[src/rtl/uart_tx_ctrl.sv]
// uart_tx_ctrl: transmits one UART frame per accepted byte.
// Frame = start bit, DATA_BITS data bits LSB first, optional parity bit,
// STOP_BITS stop bits. Every bit lasts CLKS_PER_BIT clocks. The counters
// advance on an equality match with their terminal value. All outputs are
// registered. The tx output is idle high.
module uart_tx_ctrl #(
  parameter int CLKS_PER_BIT = 10416,
  parameter int DATA_BITS    = 8,
  parameter int PARITY_EN    = 0,
  parameter int PARITY_ODD   = 0,
  parameter int STOP_BITS    = 1
) (
  input  logic                 clk,
  input  logic                 reset,
  input  logic [DATA_BITS-1:0] tx_data,
  input  logic                 tx_valid,
  output logic                 tx_ready,
  output logic                 tx,
  output logic                 busy,
  output logic                 done
);

  localparam int BAUD_W = (CLKS_PER_BIT > 1) ? $clog2(CLKS_PER_BIT) : 1;
  localparam int BIT_W  = $clog2(DATA_BITS);

  localparam logic [BAUD_W-1:0] BAUD_LAST = BAUD_W'(CLKS_PER_BIT - 1);
  localparam logic [BIT_W-1:0]  BIT_LAST  = BIT_W'(DATA_BITS - 1);
  localparam logic              STOP_LAST = (STOP_BITS == 2) ? 1'b1 : 1'b0;
  localparam logic              PAR_ON    = (PARITY_EN != 0) ? 1'b1 : 1'b0;
  localparam logic              PAR_ODD   = (PARITY_ODD != 0) ? 1'b1 : 1'b0;

  typedef enum logic [2:0] {
    S_IDLE   = 3'd0,
    S_START  = 3'd1,
    S_DATA   = 3'd2,
    S_PARITY = 3'd3,
    S_STOP   = 3'd4
  } state_t;

  // The parity bit is the XOR of all data bits, inverted for odd parity.
  function automatic logic parity_bit(input logic [DATA_BITS-1:0] d,
                                      input logic odd);
    return (^d) ^ odd;
  endfunction

  state_t               state_r, state_s;
  logic [BAUD_W-1:0]    baud_cnt_r, baud_cnt_s;
  logic [BIT_W-1:0]     bit_cnt_r, bit_cnt_s;
  logic                 stop_cnt_r, stop_cnt_s;
  logic [DATA_BITS-1:0] shreg_r, shreg_s;
  logic                 parity_r, parity_s;
  logic                 tx_r, tx_s;
  logic                 ready_r, ready_s;
  logic                 busy_r, busy_s;
  logic                 done_r, done_s;
  logic                 bit_end_s;

  assign bit_end_s = (baud_cnt_r == BAUD_LAST);

  assign tx       = tx_r;
  assign tx_ready = ready_r;
  assign busy     = busy_r;
  assign done     = done_r;

  // This block computes the next state and the next value of every output register.
  always_comb begin
    state_s    = state_r;
    baud_cnt_s = baud_cnt_r;
    bit_cnt_s  = bit_cnt_r;
    stop_cnt_s = stop_cnt_r;
    shreg_s    = shreg_r;
    parity_s   = parity_r;
    tx_s       = tx_r;
    ready_s    = ready_r;
    busy_s     = busy_r;
    done_s     = 1'b0;

    case (state_r)
      S_IDLE: begin
        tx_s       = 1'b1;
        ready_s    = 1'b1;
        busy_s     = 1'b0;
        baud_cnt_s = '0;
        bit_cnt_s  = '0;
        stop_cnt_s = 1'b0;
        if (tx_valid && ready_r) begin
          // Handshake: the byte is captured here. Later changes to tx_data are ignored.
          state_s  = S_START;
          shreg_s  = tx_data;
          parity_s = parity_bit(tx_data, PAR_ODD);
          tx_s     = 1'b0;
          ready_s  = 1'b0;
          busy_s   = 1'b1;
        end else begin
          state_s = S_IDLE;
        end
      end

      S_START: begin
        if (bit_end_s) begin
          baud_cnt_s = '0;
          state_s    = S_DATA;
          tx_s       = shreg_r[0];
        end else begin
          baud_cnt_s = baud_cnt_r + BAUD_W'(1);
        end
      end

      S_DATA: begin
        if (bit_end_s) begin
          baud_cnt_s = '0;
          if (bit_cnt_r == BIT_LAST) begin
            if (PAR_ON) begin
              state_s = S_PARITY;
              tx_s    = parity_r;
            end else begin
              state_s    = S_STOP;
              tx_s       = 1'b1;
              stop_cnt_s = 1'b0;
            end
          end else begin
            shreg_s   = {1'b0, shreg_r[DATA_BITS-1:1]};
            bit_cnt_s = bit_cnt_r + BIT_W'(1);
            tx_s      = shreg_r[1];
          end
        end else begin
          baud_cnt_s = baud_cnt_r + BAUD_W'(1);
        end
      end

      S_PARITY: begin
        if (bit_end_s) begin
          baud_cnt_s = '0;
          state_s    = S_STOP;
          tx_s       = 1'b1;
          stop_cnt_s = 1'b0;
        end else begin
          baud_cnt_s = baud_cnt_r + BAUD_W'(1);
        end
      end

      S_STOP: begin
        tx_s = 1'b1;
        if (bit_end_s) begin
          baud_cnt_s = '0;
          if (stop_cnt_r == STOP_LAST) begin
            state_s = S_IDLE;
            busy_s  = 1'b0;
            ready_s = 1'b1;
            done_s  = 1'b1;
          end else begin
            stop_cnt_s = stop_cnt_r + 1'b1;
          end
        end else begin
          baud_cnt_s = baud_cnt_r + BAUD_W'(1);
        end
      end

      default: begin
        // An unreachable encoding returns to a clean idle state.
        state_s    = S_IDLE;
        baud_cnt_s = '0;
        bit_cnt_s  = '0;
        stop_cnt_s = 1'b0;
        tx_s       = 1'b1;
        ready_s    = 1'b1;
        busy_s     = 1'b0;
      end
    endcase
  end

  // This block holds the state, the counters, the datapath and the registered outputs. Reset returns everything to idle.
  always_ff @(posedge clk or posedge reset) begin
    if (reset) begin
      state_r    <= S_IDLE;
      baud_cnt_r <= '0;
      bit_cnt_r  <= '0;
      stop_cnt_r <= 1'b0;
      shreg_r    <= '0;
      parity_r   <= 1'b0;
      tx_r       <= 1'b1;
      ready_r    <= 1'b1;
      busy_r     <= 1'b0;
      done_r     <= 1'b0;
    end else begin
      state_r    <= state_s;
      baud_cnt_r <= baud_cnt_s;
      bit_cnt_r  <= bit_cnt_s;
      stop_cnt_r <= stop_cnt_s;
      shreg_r    <= shreg_s;
      parity_r   <= parity_s;
      tx_r       <= tx_s;
      ready_r    <= ready_s;
      busy_r     <= busy_s;
      done_r     <= done_s;
    end
  end

endmodule
[config.mk]
export PLATFORM = ihp-sg13g2
export DESIGN_NAME = uart_tx_ctrl
export DESIGN_NICKNAME = d
export VERILOG_FILES = /design/src/rtl/uart_tx_ctrl.sv
export SDC_FILE = /design/constraint.sdc
export NUM_CORES = 1
export LEC_CHECK = 0
export BUFFER_PORTS_ARGS = -buffer_cell sg13g2_buf_1
export CAP_MARGIN = 20
export CORE_MARGIN = 24
export CORE_UTILIZATION = 25
export CTS_BUF_LIST = sg13g2_buf_4 sg13g2_buf_8
export DETAILED_ROUTE_END_ITERATION = 8
export PLACE_DENSITY = 0.37
export SKIP_LAST_GASP = 1
export SLEW_MARGIN = 10
export SYNTH_ARGS = -nofsm -noshare
export SYNTH_HDL_FRONTEND = slang
export SYNTH_SLANG_ARGS = --single-unit
export TNS_END_PERCENT = 1
[constraint.sdc]
create_clock -name clk -period 1.45 [get_ports clk]
set_input_delay 0.0725 -clock clk [delete_from_list [all_inputs] [get_ports clk]]
set_output_delay 0.0725 -clock clk [all_outputs]
set_load 0.05 [all_outputs]
Word-level counts from Yosys, hierarchy flattened. Index checks and enable logic that the tools add are counted.

Flip-flop bits (word level): 33. Bits in latches: 0. Bits in writable memories: 0. Bits in read-only memories: 0. Word-level logic and storage cells: 80. Memories kept: 0.

Add/subtract/negate cells: 3. Multiply operators: 0. Divide/modulo/power cells: 0. Order comparisons: 0. Equal/unequal tests: 14. Shift operators: 0. Mux-type cells: 39. Bitwise gates (word level): 3. Reductions and logical operators: 12.

Operator list (number): 2-to-1 mux 14 bit (2); 2-to-1 mux 3 bit (8); 2-to-1 mux 8 bit (3); 2-to-1 mux 1 bit (19); inequality test 2 bit (second input constant) (8); one-hot mux 8 bit (2 select lines) (1); one-hot mux 3 bit (5 select lines) (1); adder 14 x 1 -> 14 bit (second input constant) (1); equality test 14 bit (second input constant) (1); AND reduction 3 bit (3); one-hot mux 1 bit (4 select lines) (2); equality test 3 x 2 -> 1 bit (second input constant) (2); equality test 3 bit (second input constant) (2); one-hot mux 1 bit (3 select lines) (2); one-hot mux 3 bit (2 select lines) (1); AND reduction 6 bit (1); OR reduction 3 bit (2); AND reduction 5 bit (1); AND reduction 4 bit (1); OR reduction 4 bit (1); adder 3 x 1 -> 3 bit (second input constant) (1); equality test 3 x 1 -> 1 bit (second input constant) (1); zero test 3 bit (1); NOT 1 bit (3); 3 further kinds (3).

Logic depth before layout (Yosys ltp). Gate-level depths: netlist of the first run.

Depth after elaboration: 4. Depth in mapped cells: 7. Mapped depth without buffers: 5.

Worst setup path before layout of the first run. No wires, ideal clock.

Path kind: reg-to-reg. Start point: register baud_cnt_r[1]. End point: register state_r[2]. Library setup time: 0.122 ns. Arrival: 1.080 ns. Required time: 1.328 ns. Setup slack: 0.248 ns. Cell stages (with the launch flop): 8. Path buffers: 2. Period minus slack after synthesis: 1.202 ns. Cell sequence: dfrbpq_1 nand4_1 nor4_2 and2_1 buf_8 or2_1 buf_8 mux2_1.

Word-level cells in the longest chain between the ends: 3.

RTL lines: from (decl) (line 47) `logic [BAUD_W-1:0] baud_cnt_r, baud_cnt_s;`; from (signal assigned) (line 187) `baud_cnt_r <= baud_cnt_s;`; equality test 14 bit (*) (line 58) `assign bit_end_s = (baud_cnt_r == BAUD_LAST);`; inequality test 2 bit (no source line); AND reduction 6 bit (no source line) (*); to (signal assigned) (line 186) `state_r <= state_s;`; to (decl) (line 46) `state_t state_r, state_s;`.

Mark *: on every way between the ends. The rest lies on a longest branch, timed or not. A chain may end at the register's enable or synchronous reset.

Worst setup path in the final report of the first run.
Start point: register baud_cnt_r[1]. End point: register shreg_r[0].

Word-level cells in the longest chain between the ends: 3.

RTL lines: equality test 14 bit (line 58); inequality test 2 bit (no source line); AND reduction 4 bit (no source line); to (signal assigned) (line 190) `shreg_r <= shreg_s;`; to (decl) (line 50) `logic [DATA_BITS-1:0] shreg_r, shreg_s;`.

Every way passes these cells.

==> results of run 1 <==
## layer usage
layer | GRT usage | part of all wire | up-vias
Metal4 | 0 | 0.0052 | 0
Metal3 | 0.0513 | 0.44 | 4
Metal5 | 0 | 0 | -
Metal1 | - | - | 631
Metal2 | 0.0743 | 0.56 | 523
## cell type report
class | instances | area [um2] | share of cell area
Sequential cell | 32 | 1570 | 0.491
Multi-Input combinational cell | 112 | 1240 | 0.390
Inverter | 10 | 54.4 | 0.0171
Timing Repair Buffer | 26 | 192 | 0.0603
Clock buffer | 9 | 131 | 0.0410
## cell families (layout without fill, tap and decap cells)
| group | after synthesis | count (layout) |
|---|---|---|
| AO/OA/AOI/OAI | 17 | 17 |
| XOR/XNOR | 13 | 13 |
| flip-flops | 32 | 32 |
| buffers and inverters | 15 | 45 |
| AND/OR/NAND/NOR | 67 | 67 |
| multiplexers | 15 | 15 |
## Yosys cell counts
| cell type | n | area share |
|---|---|---|
| nor2_1 | 19 | 0.047 |
| xor2_1 | 8 | 0.040 |
| xnor2_1 | 5 | 0.025 |
| mux2_1 | 15 | 0.093 |
| buf_8 | 2 | 0.016 |
| nand2_2 | 1 | 0.0037 |
| buf_1 | 3 | 0.0074 |
| o21ai_1 | 8 | 0.025 |
| and3_1 | 2 | 0.0087 |
| or2_1 | 3 | 0.0093 |
| and4_1 | 2 | 0.0099 |
| inv_1 | 10 | 0.019 |
| nor3_1 | 4 | 0.012 |
| nor4_2 | 2 | 0.015 |
| dfrbpq_1 | 32 | 0.53 |
| nor2b_1 | 2 | 0.0062 |
| a221oi_1 | 2 | 0.0099 |
| nand3_1 | 10 | 0.031 |
| nand2_1 | 8 | 0.020 |
| nand2b_1 | 4 | 0.012 |
| and2_1 | 5 | 0.015 |
| a21oi_2 | 1 | 0.0049 |
| nand4_1 | 5 | 0.019 |
| a21oi_1 | 6 | 0.019 |
## flip-flops by register name, indices dropped and copies added (netlist names)
signal / count
baud_cnt_r: 14
bit_cnt_r: 3
busy: 1
done: 1
shreg_r: 8
state_r: 3
tx: 1
tx_ready: 1
## worst min-delay path, cell delays in order
cell and delay (ns):
buf_1 0.05, nand2_1 0.04, o21ai_1 0.04
## layout by cell type (no fill, tap or decap)
| cell type | count |
|---|---|
| and4_1 | 2 |
| nand2_2 | 1 |
| xor2_1 | 8 |
| nor2_1 | 19 |
| nor4_2 | 2 |
| and2_1 | 5 |
| a221oi_1 | 2 |
| and3_1 | 2 |
| buf_4 | 9 |
| buf_2 | 2 |
| nand2b_1 | 4 |
| mux2_1 | 15 |
| inv_1 | 10 |
| or2_1 | 3 |
| nand3_1 | 10 |
| nor3_1 | 4 |
| buf_1 | 24 |
| nand4_1 | 5 |
| dfrbpq_1 | 32 |
| o21ai_1 | 8 |
| xnor2_1 | 5 |
| nor2b_1 | 2 |
| a21oi_2 | 1 |
| nand2_1 | 8 |
| a21oi_1 | 6 |
## timing repair
item | in CTS | in global routing
hold endpoints to repair | 0 | 0
endpoints found under the setup margin | 0 | 12
setup buffers | 0 | 1
hold buffers | 0 | 0
## stage by stage
step / instance area (um2) / setup slack [ns]
after global placement: 3050 / 0.116
after global routing: 3190 / 0.00531
after floorplan: 2940 / 0.248
final: 3190 / 0.122
after CTS: 3180 / 0.0672
after detailed placement: 3050 / 0.0709
## final timing paths
path | startpoint | endpoint | slack, ns | cells past startpoint
max | baud_cnt_r[1] | shreg_r[0] | 0.12 | 5
min | tx_data[7] | shreg_r[7] | 0.02 | 3
min reg2reg | tx | tx | 0.30 | 2
max in group asynchronous | reset | busy | 0.85 | 4
min in group asynchronous | reset | baud_cnt_r[9] | 0.13 | 2
max reg2reg | baud_cnt_r[1] | shreg_r[0] | 0.12 | 5
## power groups by stage
stage	Sequential (W)	Combinational, W	Clock (W)
after floorplan	0.00117	0.0000139	0
after global placement	0.00117	0.0000264	0
after detailed placement	0.00117	0.0000266	0
after CTS	0.00116	0.0000269	0.000452
after global routing	0.00116	0.0000294	0.000492
final	0.00116	0.0000262	0.000430
==> impl_metrics.json, run 1 <==
{
  "synth_cells": 159,
  "grt_pass1_wl_um": 7990,
  "start_kind": "flip-flop",
  "hold_viol_final": 0,
  "final_cells": 189,
  "firstDrtPassIters": 4,
  "cpMaxStageDelayCell": "dfrbpq_1",
  "max_freq_mhz": 753,
  "metal4WireLength_um": 26,
  "synthSimpleGateAreaFrac": 0.209,
  "clkPwrFrac": 0.266,
  "maxSlewViolCount": 0,
  "vias": 1158,
  "grt_max_degree": 9,
  "gp_congestion": 0.496,
  "combPwrFrac": 0.016,
  "sequentialPowerShare": 0.718,
  "wl_metal3_um": 2170,
  "synthMuxAreaShare": 0.0927,
  "internal_power_w": 0.00140,
  "final_util": 0.279,
  "fin_nets": 202,
  "drive_gt1_frac": 0.0794,
  "crit_fanout": 8,
  "setup_tns_ns": 0,
  "worst-setup-path-type": "reg2reg",
  "wl_metal2_um": 2770,
  "p_sw_frac": 0.135,
  "die_height_um": 156,
  "cts_resized": 0,
  "power.density_nw_per_um2": 507,
  "overflow": 0,
  "synth-xor-area-share": 0.0643,
  "setup_viol": 0,
  "initial_core_util": 0.257,
  "ir_drop_mv": 4.57,
  "finalCritPeriodShare": 0.916,
  "netlist-cell-type-count": 24,
  "io_pins": 15,
  "route.detailed.drc": 0,
  "synth_comb_area_leader": "simple AND/OR/NAND/NOR gates",
  "worstSetupEndpointType": "flip-flop",
  "cts_tree": "done",
  "coreArea_um2": 11400,
  "cp.required_ns": 1.56,
  "clock_latency_ns": 0.22,
  "ant_nets": 0,
  "syn-num-nets": 170,
  "clockRootBuffer": "buf_4",
  "synth-seq-cells": 32,
  "critical-path-top-delay-family": "simple AND/OR/NAND/NOR gates",
  "hp-class": "in2reg",
  "numClockSinks": 32,
  "areaGrowthSynthToFinish_pct": 8.65,
  "fin_crit_ns": 1.33,
  "outcome": "complete, no violations",
  "syn_area_um2": 2940,
  "numPortBuffers": 14,
  "fillers": 779,
  "switchingPower_w": 0.000218,
  "ys_seq_area_frac": 0.534,
  "routed_wl_um": 4970,
  "track_usage": 0.0308,
  "crit_arrival_ns": 1.43,
  "worstPathCellList": "nand4_1, nor4_2, nand3_1, a21oi_2, mux2_1",
  "tightestPinTransition_ns": 0.278,
  "critical_path.max_stage_delay_ns": 0.23,
  "via_per_inst": 6.13,
  "wire_per_inst_um": 26.3,
  "row_count": 28,
  "die_w_um": 156,
  "clockBufferDepth": 2,
  "synth_warnings": 1,
  "cts_inserted_buffers": 9,
  "power.total_w": 0.00162,
  "die-area_um2": 24500,
  "clkTransAtPathRegs_ns": 0.04,
  "grt_pass1_vias": 1266,
  "total_leakage_power_nw": 524,
  "synth_compound_area_frac": 0.0581,
  "dp.cells": 179,
  "drv_cap": 0,
  "avgSynthCellArea_um2": 18.5,
  "drt_iter0_markers": 61,
  "antenna_found_initial": 0,
  "h-tree-depth": 3,
  "drv_fanout": 0,
  "n_tap_cell": 0,
  "rsz0062_at_grt": "no",
  "diodes": 0,
  "slew-limit-headroom": 0.889,
  "holdWs_ns": 0.0220,
  "place_hpwl_um": 3660,
  "finalClockSkew_ns": 0.00485,
  "crit_buf_inv": 0
}
No activity file was read; power rests on OpenSTA's default activity.
==> inputs of run 2 (changes only) <==
--- a/config.mk
+++ b/config.mk
@@ -11,9 +11,8 @@
 export CORE_UTILIZATION = 25
 export CTS_BUF_LIST = sg13g2_buf_4 sg13g2_buf_8
 export DETAILED_ROUTE_END_ITERATION = 8
-export PLACE_DENSITY = 0.37
+export PLACE_DENSITY = 0.51
 export SKIP_LAST_GASP = 1
-export SLEW_MARGIN = 10
 export SYNTH_ARGS = -nofsm -noshare
 export SYNTH_HDL_FRONTEND = slang
 export SYNTH_SLANG_ARGS = --single-unit
==> impl_metrics.json, run 2 (synthesis results as in run 1) <==
{
  "outcome": "complete, no violations",
  "ant_nets": 0,
  "reg_top3": "baud_cnt_r (14), shreg_r (8)",
  "io_pins": 15,
  "crit_buf_inv": 0,
  "most-common-layout-cells": "32 x dfrbpq_1, 26 x buf_1, 19 x nor2_1, 15 x mux2_1",
  "overflow": 0,
  "antenna_found_initial": 0,
  "gp_congestion": 0.497,
  "crit_fanout": 7,
  "slew-limit-headroom": 0.903,
  "place_hpwl_um": 3430,
  "start_kind": "flip-flop",
  "critical-path-top-delay-family": "simple AND/OR/NAND/NOR gates",
  "areaGrowthSynthToFinish_pct": 9.33,
  "wire_per_inst_um": 24.1,
  "vias": 1144,
  "worstSetupEndpointType": "flip-flop",
  "clkTransAtPathRegs_ns": 0.04,
  "grt_max_degree": 9,
  "firstDrtPassIters": 4,
  "worstPathCellList": "nand4_1, nor4_2, and2_1, or2_1, mux2_1",
  "worstSetupPathDepth": 5,
  "clockBufferDepth": 2,
  "r2r_cells": 5,
  "total_leakage_power_nw": 522,
  "tightestPinTransition_ns": 0.243,
  "critical_path.max_stage_delay_ns": 0.24,
  "clock_latency_ns": 0.22,
  "fillers": 786,
  "power.density_nw_per_um2": 501,
  "hold_viol_final": 0,
  "grt_pass1_vias": 1235,
  "largest_register": "baud_cnt_r",
  "drv_fanout": 0,
  "h-tree-depth": 3,
  "clockRootBuffer": "buf_4",
  "setup_tns_ns": 0,
  "multi_input_area_um2": 1240,
  "fin_nets": 203,
  "ir_drop_mv": 3.70,
  "wl_metal3_um": 2030,
  "drive_gt1_frac": 0.0737,
  "via_per_inst": 6.02,
  "crit_end": "state_r[2]",
  "maxSlewViolCount": 0,
  "metal4WireLength_um": 91,
  "cts_tree": "done",
  "largest_reg_flops": 14,
  "grt_pass1_wl_um": 7550,
  "cpMaxStageDelayCell": "dfrbpq_1",
  "wl_metal2_um": 2460,
  "numClockSinks": 32,
  "die_height_um": 156,
  "routed_wl_um": 4580,
  "r2r_end": "state_r[2]",
  "die-area_um2": 24500,
  "worst-setup-path-type": "reg2reg",
  "finalCritPeriodShare": 0.884,
  "max_freq_mhz": 780,
  "drt_iter0_markers": 40,
  "layout_commonest_cell": "dfrbpq_1",
  "numPortBuffers": 14,
  "cp-startpoint": "baud_cnt_r[0]",
  "fin_crit_ns": 1.28,
  "diodes": 0,
  "track_usage": 0.0296,
  "rsz0062_at_grt": "no",
  "r2r_start": "baud_cnt_r[0]",
  "cp.required_ns": 1.56,
  "hp-class": "in2reg",
  "die_w_um": 156,
  "r2r_slack_ns": 0.17,
  "setup_viol": 0,
  "initial_core_util": 0.257,
  "finalClockSkew_ns": 0.00229,
  "route.detailed.drc": 0,
  "drv_cap": 0,
  "row_count": 28,
  "ff_latch_area_um2": 1570,
  "cts_hold_buf": 0,
  "crit_arrival_ns": 1.39,
  "cts_inserted_buffers": 9,
  "power.total_w": 0.00161,
  "n_tap_cell": 0,
  "coreArea_um2": 11400
}
run 2: cell types whose count changed in the layout (fill, tap and decap cells not counted):
| cell | change |
|---|---|
| buf_2 | -2 |
| buf_1 | +2 |
| buf_8 | +1 |
run 2: final cells by class:
class                           count  area share
Inverter                           10      0.0170
Multi-Input combinational cell    112       0.388
Timing Repair Buffer               27      0.0661
Clock buffer                        9      0.0407
Sequential cell                    32       0.488
run 2: how the worst min path moves through the flow:
stage / from / end / slack, ns / depth (start not counted)
global placement: tx_data[7] / shreg_r[7] / 0.25 / 3
floorplan: tx_data[7] / shreg_r[7] / 0.17 / 2
detailed placement: tx_data[7] / shreg_r[7] / 0.24 / 3
CTS: tx_data[7] / shreg_r[7] / 0.007 / 3
global route: tx_data[7] / shreg_r[7] / 0.006 / 3
finish: tx_data[7] / shreg_r[7] / 0.02 / 3
run 2: tightest hold or removal path, cell delays in order:
cell,delay [ns]
buf_1,0.05
nand2_1,0.04
o21ai_1,0.04
run 2: report_power, final:
group | switching (W) | internal (W)
Combinational | 0.0000151 | 0.0000102
Sequential | 0 | 0.00116
Clock | 0.000196 | 0.000226
Total | 0.000211 | 0.00140
run 2: routing by layer:
metal / vias to the layer above / share of wire / track usage
Metal1: 633 / - / -
Metal2: 493 / 0.54 / 0.0715
Metal3: 18 / 0.44 / 0.0491
Metal4: 0 / 0.020 / 0
Metal5: - / 0 / 0
run 2: timing repair:
action / 4_1_cts / 5_1_grt
setup buffers: 0 / 1
resized for setup: 0 / 0
endpoints found under the setup margin: 0 / 6
run 2: per-stage QoR:
step                      std cells  worst slack [ns]  utilization  instance area (um2)  hold slack [ns]
final                           190             0.168        0.281                 3210           0.0204
after global routing            190            0.0293        0.281                 3210          0.00629
after CTS                       189             0.106        0.279                 3190          0.00669
after detailed placement        180             0.114        0.267                 3060            0.236
after global placement          180             0.127        0.267                 3060            0.248
after floorplan                 159             0.248            -                 2940            0.168
==> inputs of run 3 (changes only) <==
--- a/config.mk
+++ b/config.mk
@@ -8,12 +8,12 @@
 export BUFFER_PORTS_ARGS = -buffer_cell sg13g2_buf_1
 export CAP_MARGIN = 20
 export CORE_MARGIN = 24
-export CORE_UTILIZATION = 25
+export CORE_UTILIZATION = 30
 export CTS_BUF_LIST = sg13g2_buf_4 sg13g2_buf_8
 export DETAILED_ROUTE_END_ITERATION = 8
-export PLACE_DENSITY = 0.51
+export PLACE_DENSITY = 0.59
 export SKIP_LAST_GASP = 1
 export SYNTH_ARGS = -nofsm -noshare
 export SYNTH_HDL_FRONTEND = slang
 export SYNTH_SLANG_ARGS = --single-unit
-export TNS_END_PERCENT = 1
+export TNS_END_PERCENT = 5
==> constraint.sdc (replaced) <==
create_clock -name clk -period 1.16 [get_ports clk]
set_input_delay 0.058 -clock clk [delete_from_list [all_inputs] [get_ports clk]]
set_output_delay 0.058 -clock clk [all_outputs]
set_load 0.05 [all_outputs]
==> impl_metrics.json, run 3 (synthesis results as in run 1) <==
{
  "via_per_inst": 5.69,
  "n_tap_cell": 0,
  "numPortBuffers": 14,
  "multi_input_area_um2": 1240,
  "setup_viol": 0,
  "worst-setup-path-type": "reg2reg",
  "largest_reg_flops": 14,
  "largest_register": "baud_cnt_r",
  "busiest_layer": "Metal2",
  "hold_end": "shreg_r[6]",
  "slew-limit-headroom": 0.905,
  "finalInstanceArea_um2": 3350,
  "drv_cap": 0,
  "metal2_usage": 0.0782,
  "diodes": 0,
  "fin_nets": 213,
  "r2r_cells": 6,
  "power.density_nw_per_um2": 613,
  "finalCritPeriodShare": 0.966,
  "overflow": 0,
  "layout_commonest_cell": "buf_1",
  "holdPathStages": 4,
  "crit_arrival_ns": 1.23,
  "worstSetupEndpointType": "flip-flop",
  "h-tree-depth": 3,
  "antenna_found_initial": 0,
  "r2r_slack_ns": 0.04,
  "grt_max_degree": 9,
  "clkTransAtPathRegs_ns": 0.04,
  "track_usage": 0.0314,
  "fillers": 623,
  "clockRootBuffer": "buf_4",
  "routed_wl_um": 4420,
  "drv_fanout": 0,
  "hold_viol_final": 0,
  "ant_nets": 0,
  "rsz0062_at_grt": "yes",
  "row_count": 25,
  "ff_latch_area_um2": 1570,
  "hp-class": "in2reg",
  "r2r_end": "shreg_r[1]",
  "crit_fanout": 8,
  "drt_iter0_markers": 44,
  "most-common-layout-cells": "31 x buf_1, 30 x dfrbpq_1, 19 x nor2_1, 16 x inv_1, 15 x mux2_1",
  "place_area_um2": 3170,
  "maxSlewViolCount": 0,
  "r2r_start": "baud_cnt_r[3]",
  "total_leakage_power_nw": 383,
  "drive_gt1_frac": 0.0971,
  "crit_buf_inv": 1,
  "firstDrtPassIters": 4,
  "initial_core_util": 0.314,
  "cpMaxStageDelayCell": "dfrbpq_1",
  "io_pins": 15,
  "start_kind": "flip-flop",
  "coreArea_um2": 9340,
  "max_freq_mhz": 892,
  "wire_per_inst_um": 21.5,
  "outcome": "complete, no violations",
  "fin_crit_ns": 1.12,
  "metal4_usage": 0,
  "reg_top3": "baud_cnt_r (14), shreg_r (8)",
  "clock_latency_ns": 0.22,
  "clockBufferDepth": 2,
  "dp.cells": 190,
  "numClockSinks": 32,
  "vias": 1172,
  "grt_pass1_vias": 1278,
  "die-area_um2": 21600,
  "place_hpwl_um": 3330,
  "critical_path.max_stage_delay_ns": 0.18,
  "cts_tree": "done",
  "fin_ws_ns": 0.0392,
  "critical-path-top-delay-family": "simple AND/OR/NAND/NOR gates",
  "worstPathCellList": "nand4_1, nor4_2, nand3_1, a21oi_2, buf_8, mux2_1",
  "grt_use_metal3": 0.0505,
  "route.detailed.drc": 0,
  "cts_inserted_buffers": 9,
  "die_height_um": 147,
  "ir_drop_mv": 3.62,
  "grt_pass1_wl_um": 7370,
  "tightestPinTransition_ns": 0.239,
  "holdWs_ns": 0.107,
  "final_cells": 206,
  "cp.required_ns": 1.26,
  "gp_congestion": 0.477,
  "die_w_um": 147,
  "finalClockSkew_ns": 0.00471,
  "holdCritStartpoint": "tx_data[6]",
  "power.total_w": 0.00205,
  "preCtsSetupSlack_ns": 0.0410,
  "areaGrowthSynthToFinish_pct": 14.1
}
==> run 3: cell types whose count changed in the layout (fill, tap and decap cells not counted) <==
cell           previous run  this run
buf_1                    26        31
buf_2                     0         3
buf_8                     1         2
dfrbpq_1                 32        30
dfrbpq_2                  0         2
dlygate4sd3_1             0         1
inv_1                    10        16
==> run 3: timing repair <==
| action | 4_1_cts | 5_1_grt |
|---|---|---|
| setup buffers | 0 | 0 |
| hold buffers | 0 | 1 |
| resized for setup | 0 | 0 |
| hold endpoints to repair | 0 | 1 |
| endpoints found under the setup margin | 0 | 19 |
==> run 3: metrics by stage <==
| stage | setup TNS [ns] | utilization |
|---|---|---|
| 2_1_floorplan | 0 | - |
| 3_3_place_gp | 0 | 0.339 |
| 3_5_place_dp | 0 | 0.339 |
| 4_1_cts | 0 | 0.357 |
| 5_1_grt | -0.808 | 0.358 |
| 6_report | 0 | 0.358 |
==> run 3: per-layer routing <==
| metal | up-vias | wire length, um |
|---|---|---|
| Metal1 | 665 | - |
| Metal2 | 501 | 2430 |
| Metal3 | 6 | 1960 |
| Metal4 | 0 | 28 |
| Metal5 | - | 0 |
==> run 3: tightest hold or removal path: cells and delay by family <==
kind	cells	cell delay (ns)
simple gates	1	0.03
mux	1	0.11
compound gates	1	0.05
buf+inv	1	0.05
==> run 3: where the power goes <==
part / switching (W) / internal [W] / total [W]
Clock: 0.000268 / 0.000299 / 0.000567
Combinational: 0.0000197 / 0.0000150 / 0.0000347
Sequential: 0 / 0.00145 / 0.00145
Total: 0.000287 / 0.00177 / 0.00205
==> run 3: how the worst max path moves through the flow <==
| stage | cells past startpoint | to | start | slack [ns] |
|---|---|---|---|---|
| final | 6 | shreg_r[1] | baud_cnt_r[3] | 0.04 |
| after global placement | 6 | shreg_r[0] | baud_cnt_r[3] | 0.07 |
| after detailed placement | 6 | shreg_r[5] | baud_cnt_r[3] | 0.04 |
| after global routing | 6 | shreg_r[1] | baud_cnt_r[3] | -0.07 |
| after floorplan | 7 | state_r[2] | baud_cnt_r[3] | 0.003 |
| after CTS | 6 | shreg_r[1] | baud_cnt_r[3] | 0.03 |
==> run 3: layout make-up <==
| cell class | count | share of cell area |
|---|---|---|
| Clock buffer | 9 | 0.0390 |
| Clock inverter | 6 | 0.00975 |
| Inverter | 10 | 0.0163 |
| Timing Repair Buffer | 37 | 0.0943 |
| Sequential cell | 32 | 0.469 |
| Multi-Input combinational cell | 112 | 0.372 |
